$ cat src/rtl/memory_access_if.sv
// memory_access_if -- data-memory bus between the Y86-64 memory stage and
// the data memory.
//
// Signals (names are from the memory stage's point of view):
//   dmem_req_o    request held high for the whole access
//   dmem_we_o     1 = write, 0 = read
//   dmem_addr_o   access address
//   dmem_wdata_o  write data (0 on reads)
//   dmem_ack_i    access complete
//   dmem_err_i    access faulted, qualified by dmem_ack_i
//   dmem_rdata_i  read data, qualified by dmem_ack_i
//
// Modports: master = memory stage, slave = data memory.
interface memory_access_if;
  logic        dmem_req_o;
  logic        dmem_we_o;
  logic [63:0] dmem_addr_o;
  logic [63:0] dmem_wdata_o;
  logic        dmem_ack_i;
  logic        dmem_err_i;
  logic [63:0] dmem_rdata_i;

  modport master (
    output dmem_req_o, dmem_we_o, dmem_addr_o, dmem_wdata_o,
    input  dmem_ack_i, dmem_err_i, dmem_rdata_i
  );

  modport slave (
    input  dmem_req_o, dmem_we_o, dmem_addr_o, dmem_wdata_o,
    output dmem_ack_i, dmem_err_i, dmem_rdata_i
  );
endinterface

$ cat src/rtl/memory_access.sv
// memory_access -- Y86-64 memory stage.
//
// Accepts one instruction at a time from execute. Memory ops (rmmovq, pushq,
// call, mrmovq, ret, popq) issue a single request on the data-memory bus and
// wait for an ack or a timeout. Everything else retires the cycle after
// acceptance. Each accepted instruction produces one wb_valid_o pulse.
//
// Ports:
//   clk_i, rst_i        clock, synchronous active-high reset
//   valid_i / ready_o   accept handshake (ready_o high only in IDLE)
//   icode_i             instruction code
//   valE_i, valA_i,
//   valP_i              ALU result, register A, next PC
//   dmem                data-memory bus (master modport)
//   wb_valid_o          one-cycle retire pulse
//   valE_o, valM_o      results for writeback (held between pulses)
//   dmem_error_o        retired instruction faulted or timed out
module memory_access #(
  parameter int unsigned TIMEOUT_CYCLES = 16
) (
  input  logic                  clk_i,
  input  logic                  rst_i,
  input  logic                  valid_i,
  output logic                  ready_o,
  input  logic [3:0]            icode_i,
  input  logic [63:0]           valE_i,
  input  logic [63:0]           valA_i,
  input  logic [63:0]           valP_i,
  memory_access_if.master       dmem,
  output logic                  wb_valid_o,
  output logic [63:0]           valE_o,
  output logic [63:0]           valM_o,
  output logic                  dmem_error_o
);

  localparam logic [0:0] IDLE = 1'b0;
  localparam logic [0:0] BUSY = 1'b1;

  localparam logic [4:0] TMO = 5'(TIMEOUT_CYCLES);

  localparam logic [3:0] I_RMMOVQ = 4'h4;
  localparam logic [3:0] I_MRMOVQ = 4'h5;
  localparam logic [3:0] I_CALL   = 4'h8;
  localparam logic [3:0] I_RET    = 4'h9;
  localparam logic [3:0] I_PUSHQ  = 4'hA;
  localparam logic [3:0] I_POPQ   = 4'hB;

  function automatic logic is_write(input logic [3:0] ic);
    return (ic == I_RMMOVQ) || (ic == I_PUSHQ) || (ic == I_CALL);
  endfunction

  function automatic logic is_read(input logic [3:0] ic);
    return (ic == I_MRMOVQ) || (ic == I_RET) || (ic == I_POPQ);
  endfunction

  // ret/popq address through the stack pointer in valA; the rest use valE.
  function automatic logic [63:0] mem_addr(input logic [3:0]  ic,
                                           input logic [63:0] e,
                                           input logic [63:0] a);
    return ((ic == I_RET) || (ic == I_POPQ)) ? a : e;
  endfunction

  // call pushes the return address; rmmovq/pushq store valA; reads drive 0.
  function automatic logic [63:0] mem_wdata(input logic [3:0]  ic,
                                            input logic [63:0] a,
                                            input logic [63:0] p);
    if (ic == I_CALL)   return p;
    if (is_write(ic))   return a;
    return 64'd0;
  endfunction

  logic [0:0]  state_q, state_d;
  logic [4:0]  cnt_q, cnt_d;
  logic [4:0]  cnt_inc;
  logic        req_q, req_d;
  logic        we_q, we_d;
  logic [63:0] addr_q, addr_d;
  logic [63:0] wdata_q, wdata_d;
  logic [63:0] vale_lat_q, vale_lat_d;
  logic        wbv_q, wbv_d;
  logic [63:0] vale_q, vale_d;
  logic [63:0] valm_q, valm_d;
  logic        err_q, err_d;

  assign cnt_inc = cnt_q + 5'd1;

  always_comb begin
    state_d    = state_q;
    cnt_d      = cnt_q;
    req_d      = req_q;
    we_d       = we_q;
    addr_d     = addr_q;
    wdata_d    = wdata_q;
    vale_lat_d = vale_lat_q;
    wbv_d      = 1'b0;
    vale_d     = vale_q;
    valm_d     = valm_q;
    err_d      = err_q;

    case (state_q)
      IDLE: begin
        if (valid_i) begin
          if (is_write(icode_i) || is_read(icode_i)) begin
            state_d    = BUSY;
            cnt_d      = 5'd0;
            req_d      = 1'b1;
            we_d       = is_write(icode_i);
            addr_d     = mem_addr(icode_i, valE_i, valA_i);
            wdata_d    = mem_wdata(icode_i, valA_i, valP_i);
            vale_lat_d = valE_i;
          end else begin
            wbv_d  = 1'b1;
            vale_d = valE_i;
            valm_d = 64'd0;
            err_d  = 1'b0;
          end
        end
      end
      default: begin
        // Ack is checked first so an ack on the timeout cycle still wins.
        if (dmem.dmem_ack_i) begin
          state_d = IDLE;
          req_d   = 1'b0;
          wbv_d   = 1'b1;
          vale_d  = vale_lat_q;
          valm_d  = (!we_q && !dmem.dmem_err_i) ? dmem.dmem_rdata_i : 64'd0;
          err_d   = dmem.dmem_err_i;
        end else begin
          cnt_d = cnt_inc;
          if (cnt_inc == TMO) begin
            state_d = IDLE;
            req_d   = 1'b0;
            wbv_d   = 1'b1;
            vale_d  = vale_lat_q;
            valm_d  = 64'd0;
            err_d   = 1'b1;
          end
        end
      end
    endcase
  end

  always_ff @(posedge clk_i) begin
    if (rst_i) begin
      state_q <= IDLE;
      cnt_q   <= 5'd0;
      req_q   <= 1'b0;
      we_q    <= 1'b0;
      addr_q  <= 64'd0;
      wdata_q <= 64'd0;
      wbv_q   <= 1'b0;
      vale_q  <= 64'd0;
      valm_q  <= 64'd0;
      err_q   <= 1'b0;
    end else begin
      state_q <= state_d;
      cnt_q   <= cnt_d;
      req_q   <= req_d;
      we_q    <= we_d;
      addr_q  <= addr_d;
      wdata_q <= wdata_d;
      wbv_q   <= wbv_d;
      vale_q  <= vale_d;
      valm_q  <= valm_d;
      err_q   <= err_d;
    end
  end

  // Internal copy of valE only feeds outputs through the retire path,
  // so it needs no reset.
  always_ff @(posedge clk_i) begin
    vale_lat_q <= vale_lat_d;
  end

  assign ready_o           = (state_q == IDLE);
  assign dmem.dmem_req_o   = req_q;
  assign dmem.dmem_we_o    = we_q;
  assign dmem.dmem_addr_o  = addr_q;
  assign dmem.dmem_wdata_o = wdata_q;
  assign wb_valid_o        = wbv_q;
  assign valE_o            = vale_q;
  assign valM_o            = valm_q;
  assign dmem_error_o      = err_q;

endmodule

$ cat src/flat_wrapper.sv
// flat-port wrapper written by rule: the top's interface ports become plain ports
module memory_access_flat 
#(
  parameter int unsigned TIMEOUT_CYCLES = 16
)
  (clk_i, rst_i, valid_i, ready_o, icode_i, valE_i, valA_i, valP_i, wb_valid_o, valE_o, valM_o, dmem_error_o, dmem_dmem_req_o, dmem_dmem_we_o, dmem_dmem_addr_o, dmem_dmem_wdata_o, dmem_dmem_ack_i, dmem_dmem_err_i, dmem_dmem_rdata_i);
  memory_access_if dmem_i ();
  input  logic clk_i;
  input  logic rst_i;
  input  logic valid_i;
  output logic ready_o;
  input  logic [3:0] icode_i;
  input  logic [63:0] valE_i;
  input  logic [63:0] valA_i;
  input  logic [63:0] valP_i;
  output logic wb_valid_o;
  output logic [63:0] valE_o;
  output logic [63:0] valM_o;
  output logic dmem_error_o;
  output wire logic [$bits(dmem_i.dmem_req_o)-1:0] dmem_dmem_req_o;
  output wire logic [$bits(dmem_i.dmem_we_o)-1:0] dmem_dmem_we_o;
  output wire logic [$bits(dmem_i.dmem_addr_o)-1:0] dmem_dmem_addr_o;
  output wire logic [$bits(dmem_i.dmem_wdata_o)-1:0] dmem_dmem_wdata_o;
  input wire logic [$bits(dmem_i.dmem_ack_i)-1:0] dmem_dmem_ack_i;
  input wire logic [$bits(dmem_i.dmem_err_i)-1:0] dmem_dmem_err_i;
  input wire logic [$bits(dmem_i.dmem_rdata_i)-1:0] dmem_dmem_rdata_i;
  assign dmem_dmem_req_o = dmem_i.dmem_req_o;
  assign dmem_dmem_we_o = dmem_i.dmem_we_o;
  assign dmem_dmem_addr_o = dmem_i.dmem_addr_o;
  assign dmem_dmem_wdata_o = dmem_i.dmem_wdata_o;
  assign dmem_i.dmem_ack_i = dmem_dmem_ack_i;
  assign dmem_i.dmem_err_i = dmem_dmem_err_i;
  assign dmem_i.dmem_rdata_i = dmem_dmem_rdata_i;
  memory_access #(.TIMEOUT_CYCLES(TIMEOUT_CYCLES)) u_core (.clk_i(clk_i), .rst_i(rst_i), .valid_i(valid_i), .ready_o(ready_o), .icode_i(icode_i), .valE_i(valE_i), .valA_i(valA_i), .valP_i(valP_i), .dmem(dmem_i), .wb_valid_o(wb_valid_o), .valE_o(valE_o), .valM_o(valM_o), .dmem_error_o(dmem_error_o));
endmodule
$ cat config.mk
export PLATFORM = asap7
export DESIGN_NAME = memory_access_flat
export DESIGN_NICKNAME = d
export VERILOG_FILES = /design/src/rtl/memory_access_if.sv /design/src/rtl/memory_access.sv /design/src/flat_wrapper.sv
export SDC_FILE = /design/constraint.sdc
export NUM_CORES = 1
export LEC_CHECK = 0
export BUFFER_PORTS_ARGS = -buffer_cell BUFx2_ASAP7_75t_R
export CAP_MARGIN = 40
export CORE_UTILIZATION = 50
export CORNER = TC
export CTS_CLUSTER_DIAMETER = 50
export DETAILED_ROUTE_END_ITERATION = 8
export PLACE_DENSITY = 0.83
export REMOVE_ABC_BUFFERS = 1
export SETUP_SLACK_MARGIN = 30.0
export SLEW_MARGIN = 20
export SYNTH_ARGS = -nofsm -noshare
export SYNTH_HDL_FRONTEND = slang
export SYNTH_SLANG_ARGS = --single-unit
$ cat constraint.sdc
# times in ps, capacitances in fF
create_clock -name clk_i -period 350 [get_ports clk_i]
set_input_delay 35 -clock clk_i [delete_from_list [all_inputs] [get_ports clk_i]]
set_output_delay 35 -clock clk_i [all_outputs]
set_load 5 [all_outputs]
==> results.yml, run 1 <==
worst_setup_path:
  worstSetupEndpoint: "u_core.valE_o[57]"
  crit_path_end_kind: "flop"
  regToRegSetupSlack_ps: 28
  critPathMaxStageDelay_ps: 71
  setup.worst_path.class: "reg2reg"
  cp.arrival_ps: 414
  rr_startpoint: "u_core.state_q"
  worstReg2RegEnd: "u_core.valE_o[57]"
  worstRegToRegCells: 6
  worstPathCellList: "BUFx3 -> INVx1 -> OR4x1 -> BUFx4f -> AO221x1 -> OA211x2"
  slowest_stage: "DFFHQNx3"
  cp-start-kind: "flop"
  cp.required_ps: 442
  cp_max_fo: 34
  crit_path_start: "u_core.state_q"
yosys:
  synth_flop_cell: "DFFHQNx1"
  ys_warn_count: 1
  synth.most_common_cell: "INVx1"
  ys_types: 25
  synth.area.top_cells: "DFFHQNx1 (46%), OA211x2 (11%), AO221x1 (8.9%)"
  synth_top_area_cell: "DFFHQNx1"
  ys_ff_latch: 330
  synthTopCellsByCount: "INVx1 (334), DFFHQNx1 (330), OA211x2 (197), BUFx2 (135), NOR2x1 (128)"
  async_reset_ff_share_pct: 0
  yosysTopAreaCellShare_pct: 46.0
  ys_seq_area_share_pct: 46.0
  synth_cells: 1563
  syn_avg_cell_area_um2: 0.134
  syn_area_um2: 209
layout:
  drive_gt1_share_pct: 55.1
  nFillCells: 1422
  num_antenna_cells: 0
  syn_to_final_growth_pct: 44.4
  nets: 2914
  design_area_um2: 302
drt:
  m3_length_um: 3780
  first_pass_iters: 5
  drc: 0
  viasPerCell: 7.66
  drt_iter0_markers: 950
  wl_per_cell_um: 2.73
  num_vias: 21600
  ant_nets: 0
  wl_m4_um: 1440
  wl_um: 7710
  m2Wirelength_um: 2070
floorplan:
  dieHeight_um: 22.4
  rows: 75
  ios: 526
  core_area_um2: 413
  fp.dieArea_um2: 504
  floorplan.initialDensity_pct: 50.6
  die_w_um: 22.4
global_route:
  globalRouteTotalUtil_pct: 15.6
  grt_max_degree: 96
  grt_overflow: 0
  grt_pass1_wl_um: 10200
  grt_pass1_vias: 18900
place:
  globalplace.congestion: 0.570
  dpl_worst_slack_ps: 9.47
  placed_area_um2: 245
  port_buffers: 525
  dp_hpwl_um: 4070
clocking:
  clk_pin_slew_ps: 16
  cts_root_buffer: "BUFx4"
  cts_inserted_buffers: 40
  ctsHtreeMaxLevel: 2
  cts.sinks: 330
  tritoncts: "done"
  clockBufferDepth: 3
  clock_latency_ps: 98
pwr:
  p_total_mw: 2.98
  ir_worst_vdd_mv: 4.67
  clkPwrFrac_pct: 30.9
  cellLeakagePower_nw: 270
  p_per_area_nw_per_um2: 9850
  intPower_mw: 2.13
  sequentialPowerShare_pct: 44.8
  combinationalPowerShare_pct: 24.3
  p_sw_share_pct: 28.5
  power_switching_uw: 847
timing:
  slew_viol_final: 0
  final-hold-violation-count: 0
  tightest_slew_ps: 170
  rsz0062_at_grt: "yes"
  setup_slack_ps: 27.5
  maxSlewHeadroom_pct: 46.9
  setup_tns_ps: 0
  hold_ws_ps: 4.06
  post-route-min-period_ps: 322
  finalSetupViolCount: 0
  fin_skew_ps: 7.05
  fmax_mhz: 3100
  finalCritPeriodShare_pct: 92.1
job:
  cap_violations: 0
min_path:
  hp-start: "valE_i[53]"
  holdCritPathClass: "in2reg"
run_status:
  status: "complete, no violations"
==> worst max-delay path, delay by kind of cell (launching register included) <==
kind                   cells  cell delay, ps
AO/OA/AOI/OAI              2              86
buffers and inverters      3              89
flip-flops                 1              71
AND/OR/NAND/NOR            1              51
==> how the worst min path moves through the flow <==
stage,end,slack [ps],depth (start not counted)
after floorplan,u_core.dmem.dmem_addr_o[0],31,1
after global placement,u_core.dmem.dmem_addr_o[54],58,1
after detailed placement,u_core.dmem.dmem_addr_o[23],58,1
after CTS,u_core.dmem.dmem_addr_o[12],-21,4
after global routing,u_core.valM_o[56],-1,5
final,u_core.dmem.dmem_addr_o[53],4,5
==> registers in the layout (all words and copies together), names as in the netlist <==
| register | flops |
|---|---|
| u_core.valM_o | 64 |
| u_core.wb_valid_o | 1 |
| u_core.dmem.dmem_addr_o | 64 |
| u_core.cnt_q | 5 |
| u_core.dmem.dmem_wdata_o | 64 |
| u_core.dmem.dmem_we_o | 1 |
| u_core.dmem.dmem_req_o | 1 |
| u_core.vale_lat_q | 64 |
| u_core.state_q | 1 |
| u_core.valE_o | 64 |
| u_core.dmem_error_o | 1 |
==> final cells by class <==
cell class	count	area (um^2)	area share, %
sequential	330	96.3	31.9
timing repair buffer	1186	89.5	29.6
multi-input combinational	757	87.5	29.0
inverter	334	14.7	4.85
clock buffer	66	9.64	3.19
tap	150	4.37	1.45
clock inverter	1	0.0729	0.0241
==> layer usage <==
metal	up-vias	GRT usage [%]	part of all wire (%)
M1	7601	-	-
M2	10800	31.4	27
M3	2745	33.0	49
M4	453	7.61	19
M5	4	3.88	5.3
M6	0	0	0.039
M7	-	0	0
==> what timing repair did <==
action,in CTS,in global routing
endpoints found under the hold margin,324,141
hold buffers,443,169
gates cloned,3,3
endpoints found under the setup margin,73,86
setup buffers,1,4
pin swaps,2,3
resized for setup,10,13
==> metrics by stage <==
step / instances / utilization, %
final: 2824 / 73.0
after global routing: 2824 / 73.0
after CTS: 2648 / 69.8
after detailed placement: 2134 / 59.3
after global placement: 2134 / 59.3
after floorplan: 1417 / -
==> kinds of logic after synthesis <==
logic type	Yosys count	synth area share [%]
flops	330	46.0
compound gates	532	32.2
simple gates	221	9.31
buf+inv	480	12.4
==> power groups by stage <==
stage / Clock, mW / Combinational (mW) / Sequential, mW
4_1_cts: 0.906 / 0.661 / 1.33
6_report: 0.921 / 0.723 / 1.33
2_1_floorplan: 0 / 0.376 / 1.36
5_1_grt: 0.951 / 0.744 / 1.33
3_5_place_dp: 0 / 0.536 / 1.36
3_3_place_gp: 0 / 0.531 / 1.36
==> cells in the final DEF, fill, tap and decap left out, types with 4 or more instances in the layout <==
| cell | Yosys | final |
|---|---|---|
| BUFx6f | 9 | 12 |
| DFFHQNx1 | 330 | 329 |
| NAND2x1 | 69 | 69 |
| BUFx2 | 135 | 1147 |
| OAI21x1 | 4 | 4 |
| AOI211x1 | 64 | 64 |
| BUFx4f | 1 | 13 |
| BUFx8 | 0 | 36 |
| AO221x1 | 127 | 127 |
| INVx1 | 334 | 333 |
| OA211x2 | 197 | 197 |
| BUFx4 | 0 | 5 |
| OA21x2 | 5 | 6 |
| BUFx10 | 0 | 7 |
| AND3x1 | 5 | 5 |
| NOR2x1 | 128 | 128 |
| AO21x1 | 69 | 69 |
| BUFx3 | 1 | 26 |
| AO32x1 | 64 | 64 |
| AND2x2 | 8 | 8 |
No activity file was read; power rests on OpenSTA's default activity.
==> run 2, diff against run 1 <==
CTS_CLUSTER_SIZE = 8   (was unset)
HOLD_SLACK_MARGIN = 8.0   (was unset)
PLACE_DENSITY = 0.79   (was 0.83)
==> results.yml, run 2 (synthesis results as in run 1) <==
worst_setup_path:
  cp.arrival_ps: 410
  setup.worst_path.class: "reg2reg"
  critPathTopFamily: "compound AO/OA/AOI/OAI gates"
  cp_max_fo: 69
  crit_buf_inv: 2
  cp-start-kind: "flop"
  slowest_stage: "DFFHQNx3"
  crit_path_end_kind: "flop"
  critPathMaxStageDelay_ps: 76
  worstPathCellList: "BUFx3 -> AND2x2 -> OA21x2 -> BUFx16f -> OA211x2 -> AOI211x1"
  regToRegSetupSlack_ps: 20
  cp.required_ps: 430
place:
  placed_area_um2: 245
  dp_hpwl_um: 3980
  dpl.cell_count: 2128
  dpl_worst_slack_ps: 10.5
  port_buffers: 525
  globalplace.congestion: 0.568
clocking:
  cts.sinks: 330
  cts_inserted_buffers: 47
  clk_pin_slew_ps: 14
  clockBufferDepth: 3
  tritoncts: "done"
  clock_latency_ps: 103
  cts_root_buffer: "BUFx4"
  ctsHtreeMaxLevel: 2
pwr:
  p_total_mw: 2.97
  combinationalPowerShare_pct: 25.9
  cellLeakagePower_nw: 283
  ir_worst_vdd_mv: 3.71
  clkPwrFrac_pct: 29.1
  p_per_area_nw_per_um2: 9360
  p_sw_share_pct: 28.8
  intPower_mw: 2.11
  power_switching_uw: 855
  sequentialPowerShare_pct: 45.1
global_route:
  grt_overflow: 0
  grt_max_degree: 82
  globalRouteTotalUtil_pct: 14.9
  grt_pass1_wl_um: 9790
  grt_pass1_vias: 18600
layout:
  nFillCells: 1317
  nets: 3143
  layout_common_cells: "BUFx2 (1371), INVx1 (333), DFFHQNx1 (329)"
  final_common_cell: "BUFx2"
  design_area_um2: 317
  seq_area_um2: 96.3
  num_antenna_cells: 0
  instances_no_fill: 3038
  multi_input_area_um2: 87.2
  utilization_pct: 76.7
  drive_gt1_share_pct: 58.4
  syn_to_final_growth_pct: 51.6
drt:
  wl_per_cell_um: 2.69
  wl_m4_um: 1460
  drt_iter0_markers: 766
  viasPerCell: 7.52
  ant_nets: 0
  drc: 0
  first_pass_iters: 5
  m2Wirelength_um: 2230
  num_vias: 22800
  wl_um: 8160
  routed.top_layer: "M6"
  m3_length_um: 3990
floorplan:
  die_w_um: 22.4
  ios: 526
  floorplan.initialDensity_pct: 50.6
  rows: 75
  dieHeight_um: 22.4
  fp.dieArea_um2: 504
  core_area_um2: 413
timing:
  maxSlewHeadroom_pct: 29.3
  fin_skew_ps: 6.84
  slew_viol_final: 0
  setup_tns_ps: 0
  rsz0062_at_grt: "yes"
  final-hold-violation-count: 0
  post-route-min-period_ps: 330
  hold_ws_ps: 12.8
  setup_slack_ps: 20.5
  finalSetupViolCount: 0
  finalCritPeriodShare_pct: 94.1
  tightest_slew_ps: 226
  fmax_mhz: 3030
job:
  cap_violations: 0
run_status:
  status: "complete, no violations"
min_path:
  holdCritPathClass: "in2reg"
## run 2: layer usage
| layer | vias up | track usage (%) |
|---|---|---|
| M7 | - | 0 |
| M6 | 0 | 0 |
| M5 | 6 | 4.35 |
| M4 | 500 | 6.80 |
| M3 | 2805 | 30.8 |
| M2 | 11500 | 31.1 |
| M1 | 8041 | - |
## run 2: timing repair
item,CTS,global route
gates resized for setup,10,12
hold buffers,441,399
hold endpoints to repair,328,267
setup buffers,2,5
pin swaps,1,7
cloned,2,2
endpoints found under the setup margin,69,116
## run 2: cell type report
cell class	count	area share [%]
timing repair buffer	1410	33.4
sequential	330	30.4
multi-input combinational	755	27.5
inverter	334	4.62
clock buffer	55	2.66
tap	150	1.38
clock inverter	4	0.101
## run 2: worst paths after layout
check,start,depth (start not counted),end
hold / removal,valP_i[38],4,u_core.dmem.dmem_wdata_o[38]
setup reg to reg,u_core.state_q,6,u_core.dmem.dmem_addr_o[28]
hold reg to reg,u_core.dmem.dmem_addr_o[37],1,u_core.dmem.dmem_addr_o[37]
setup / recovery,u_core.state_q,6,u_core.dmem.dmem_addr_o[28]
## run 2: power groups by stage
stage | Combinational (mW) | Clock, mW | Sequential, mW
finish | 0.768 | 0.862 | 1.34
global route | 0.788 | 0.897 | 1.34
CTS | 0.657 | 0.851 | 1.33
detailed placement | 0.536 | 0 | 1.36
global placement | 0.532 | 0 | 1.36
floorplan | 0.376 | 0 | 1.36
## run 2: worst register-to-register path, stage delays in order (launching register included)
cell and delay, ps:
DFFHQNx3 76, BUFx3 29, AND2x2 24, OA21x2 34, BUFx16f 42, OA211x2 79, AOI211x1 23
==> run 3, diff against run 2 <==
CTS_CLUSTER_DIAMETER = 10   (was 50)
GPL_TIMING_DRIVEN = 0   (was unset)
==> results.yml, run 3 (synthesis results as in run 1) <==
worst_setup_path:
  crit_path_end_kind: "flop"
  cp.required_ps: 445
  critPathTopFamily: "buffers and inverters"
  cp.arrival_ps: 427
  setup.worst_path.class: "reg2reg"
  critPathMaxStageDelay_ps: 71
  cp_max_fo: 14
  cp-start-kind: "flop"
  cpMostUsedCell: "BUFx12f"
  slowest_stage: "DFFHQNx3"
  crit_buf_inv: 5
  worstPathCellList: "AND2x4 -> OAI21x1 -> BUFx6f -> BUFx6f -> BUFx12f -> BUFx12f -> BUFx12f -> AO221x1 -> OA211x2"
global_route:
  globalRouteTotalUtil_pct: 16.0
  grt_max_degree: 71
  grt_overflow: 0
  grt_pass1_wl_um: 10400
  grt_pass1_vias: 19300
pwr:
  p_per_area_nw_per_um2: 9250
  power_switching_uw: 892
  cellLeakagePower_nw: 313
  clkPwrFrac_pct: 29.0
  p_total_mw: 3.06
  sequentialPowerShare_pct: 43.7
  ir_worst_vdd_mv: 5.28
  combinationalPowerShare_pct: 27.2
  intPower_mw: 2.17
  p_sw_share_pct: 29.1
floorplan:
  dieHeight_um: 22.4
  floorplan.initialDensity_pct: 50.6
  core_area_um2: 413
  rows: 75
  fp.dieArea_um2: 504
  ios: 526
  die_w_um: 22.4
timing:
  post-route-min-period_ps: 332
  setup_slack_ps: 17.8
  fin_skew_ps: 7.73
  final-hold-violation-count: 5
  rsz0062_at_grt: "yes"
  finalSetupViolCount: 0
  maxSlewHeadroom_pct: 19.9
  tightest_slew_ps: 256
  finalCritPeriodShare_pct: 94.9
  hold_ws_ps: -11.5
  slew_viol_final: 0
  fmax_mhz: 3010
drt:
  m3_length_um: 4490
  drc: 0
  wl_m4_um: 1750
  num_vias: 24300
  first_pass_iters: 8
  viasPerCell: 7.83
  wl_um: 9150
  drt_iter0_markers: 931
  wl_per_cell_um: 2.94
  ant_nets: 0
  m2Wirelength_um: 2320
clocking:
  cts_inserted_buffers: 47
  cts.sinks: 330
  ctsHtreeMaxLevel: 2
  tritoncts: "done"
  clk_pin_slew_ps: 14
  clock_latency_ps: 103
  cts_root_buffer: "BUFx4"
  clockBufferDepth: 3
run_status:
  violations: "negative hold slack"
  status: "complete, but fails checks"
layout:
  nets: 3215
  syn_to_final_growth_pct: 58.4
  layout_common_cells: "BUFx2 (1367), INVx1 (333), DFFHQNx1 (328)"
  num_antenna_cells: 0
  final_common_cell: "BUFx2"
  nFillCells: 1127
  drive_gt1_share_pct: 59.6
place:
  dp_hpwl_um: 4190
  globalplace.congestion: 0.566
  port_buffers: 525
  dpl_worst_slack_ps: -87.1
min_path:
  holdCritPathClass: "in2reg"
job:
  cap_violations: 0
## run 3: cell count changes in the layout (fill, tap and decap cells not counted), sizes merged
cell	delta
BUF	+75
INV	-3
AND2	-1
AO21	+1
## run 3: stage by stage
step / TNS, ps / util, % / hold WS [ps] / instance area [um^2] / std cells
after floorplan: -202012 / - / 30.7 / 198 / 1417
after global placement: -279470 / 58.1 / 58.0 / 240 / 2092
after global routing: 0 / 80.1 / -15.8 / 331 / 3110
final: 0 / 80.1 / -11.5 / 331 / 3110
after CTS: 0 / 72.2 / -26.9 / 299 / 2691
after detailed placement: -7199 / 61.1 / 57.8 / 253 / 2152
## run 3: power by group through the flow
stage          combinational, mW  clock [mW]  sequential (mW)
6_report                   0.834       0.889             1.34
5_1_grt                    0.852       0.914             1.34
4_1_cts                    0.700       0.865             1.33
3_5_place_dp               0.563           0             1.36
3_3_place_gp               0.555           0             1.37
2_1_floorplan              0.376           0             1.36
## run 3: metal layers
metal  up-vias  GRT usage (%)  share of wire, %
M2       12000           32.0                25
M6           0              0             0.033
M7           -              0                 0
M4         672           7.37                19
M1        8186              -                 -
M3        3464           33.1                49
M5          10           5.59               6.6
## run 3: cell type report
class	count	area, um^2	share of cell area, %
Timing Repair Buffer	1482	119	36.1
Sequential cell	330	96.3	29.1
Multi-Input combinational cell	755	87.4	26.4
Inverter	334	14.7	4.43
Clock buffer	58	8.86	2.68
Tap cell	150	4.37	1.32
Clock inverter	1	0.102	0.0308
## run 3: worst reg2reg max path: stages, from the launching register on
cell and delay, ps:
DFFHQNx3 71, AND2x4 25, OAI21x1 20, BUFx6f 26
BUFx6f 22, BUFx12f 33, BUFx12f 27, BUFx12f 26
AO221x1 36, OA211x2 37
## run 3: final timing paths
check                               from                           end  slack, ps  depth (start not counted)
max                       u_core.state_q  u_core.dmem.dmem_wdata_o[27]         18                          9
min                                rst_i   u_core.dmem.dmem_addr_o[27]        -12                          3
max reg2reg               u_core.state_q  u_core.dmem.dmem_wdata_o[27]         18                          9
min reg2reg  u_core.dmem.dmem_addr_o[16]   u_core.dmem.dmem_addr_o[16]         58                          1
## run 3: timing repair
action	in CTS	in global routing
endpoints found under the setup margin	244	159
resized for setup	14	15
pin swaps	4	10
hold endpoints to repair	326	293
hold buffers	449	391
setup buffers	24	20
gates cloned	7	8
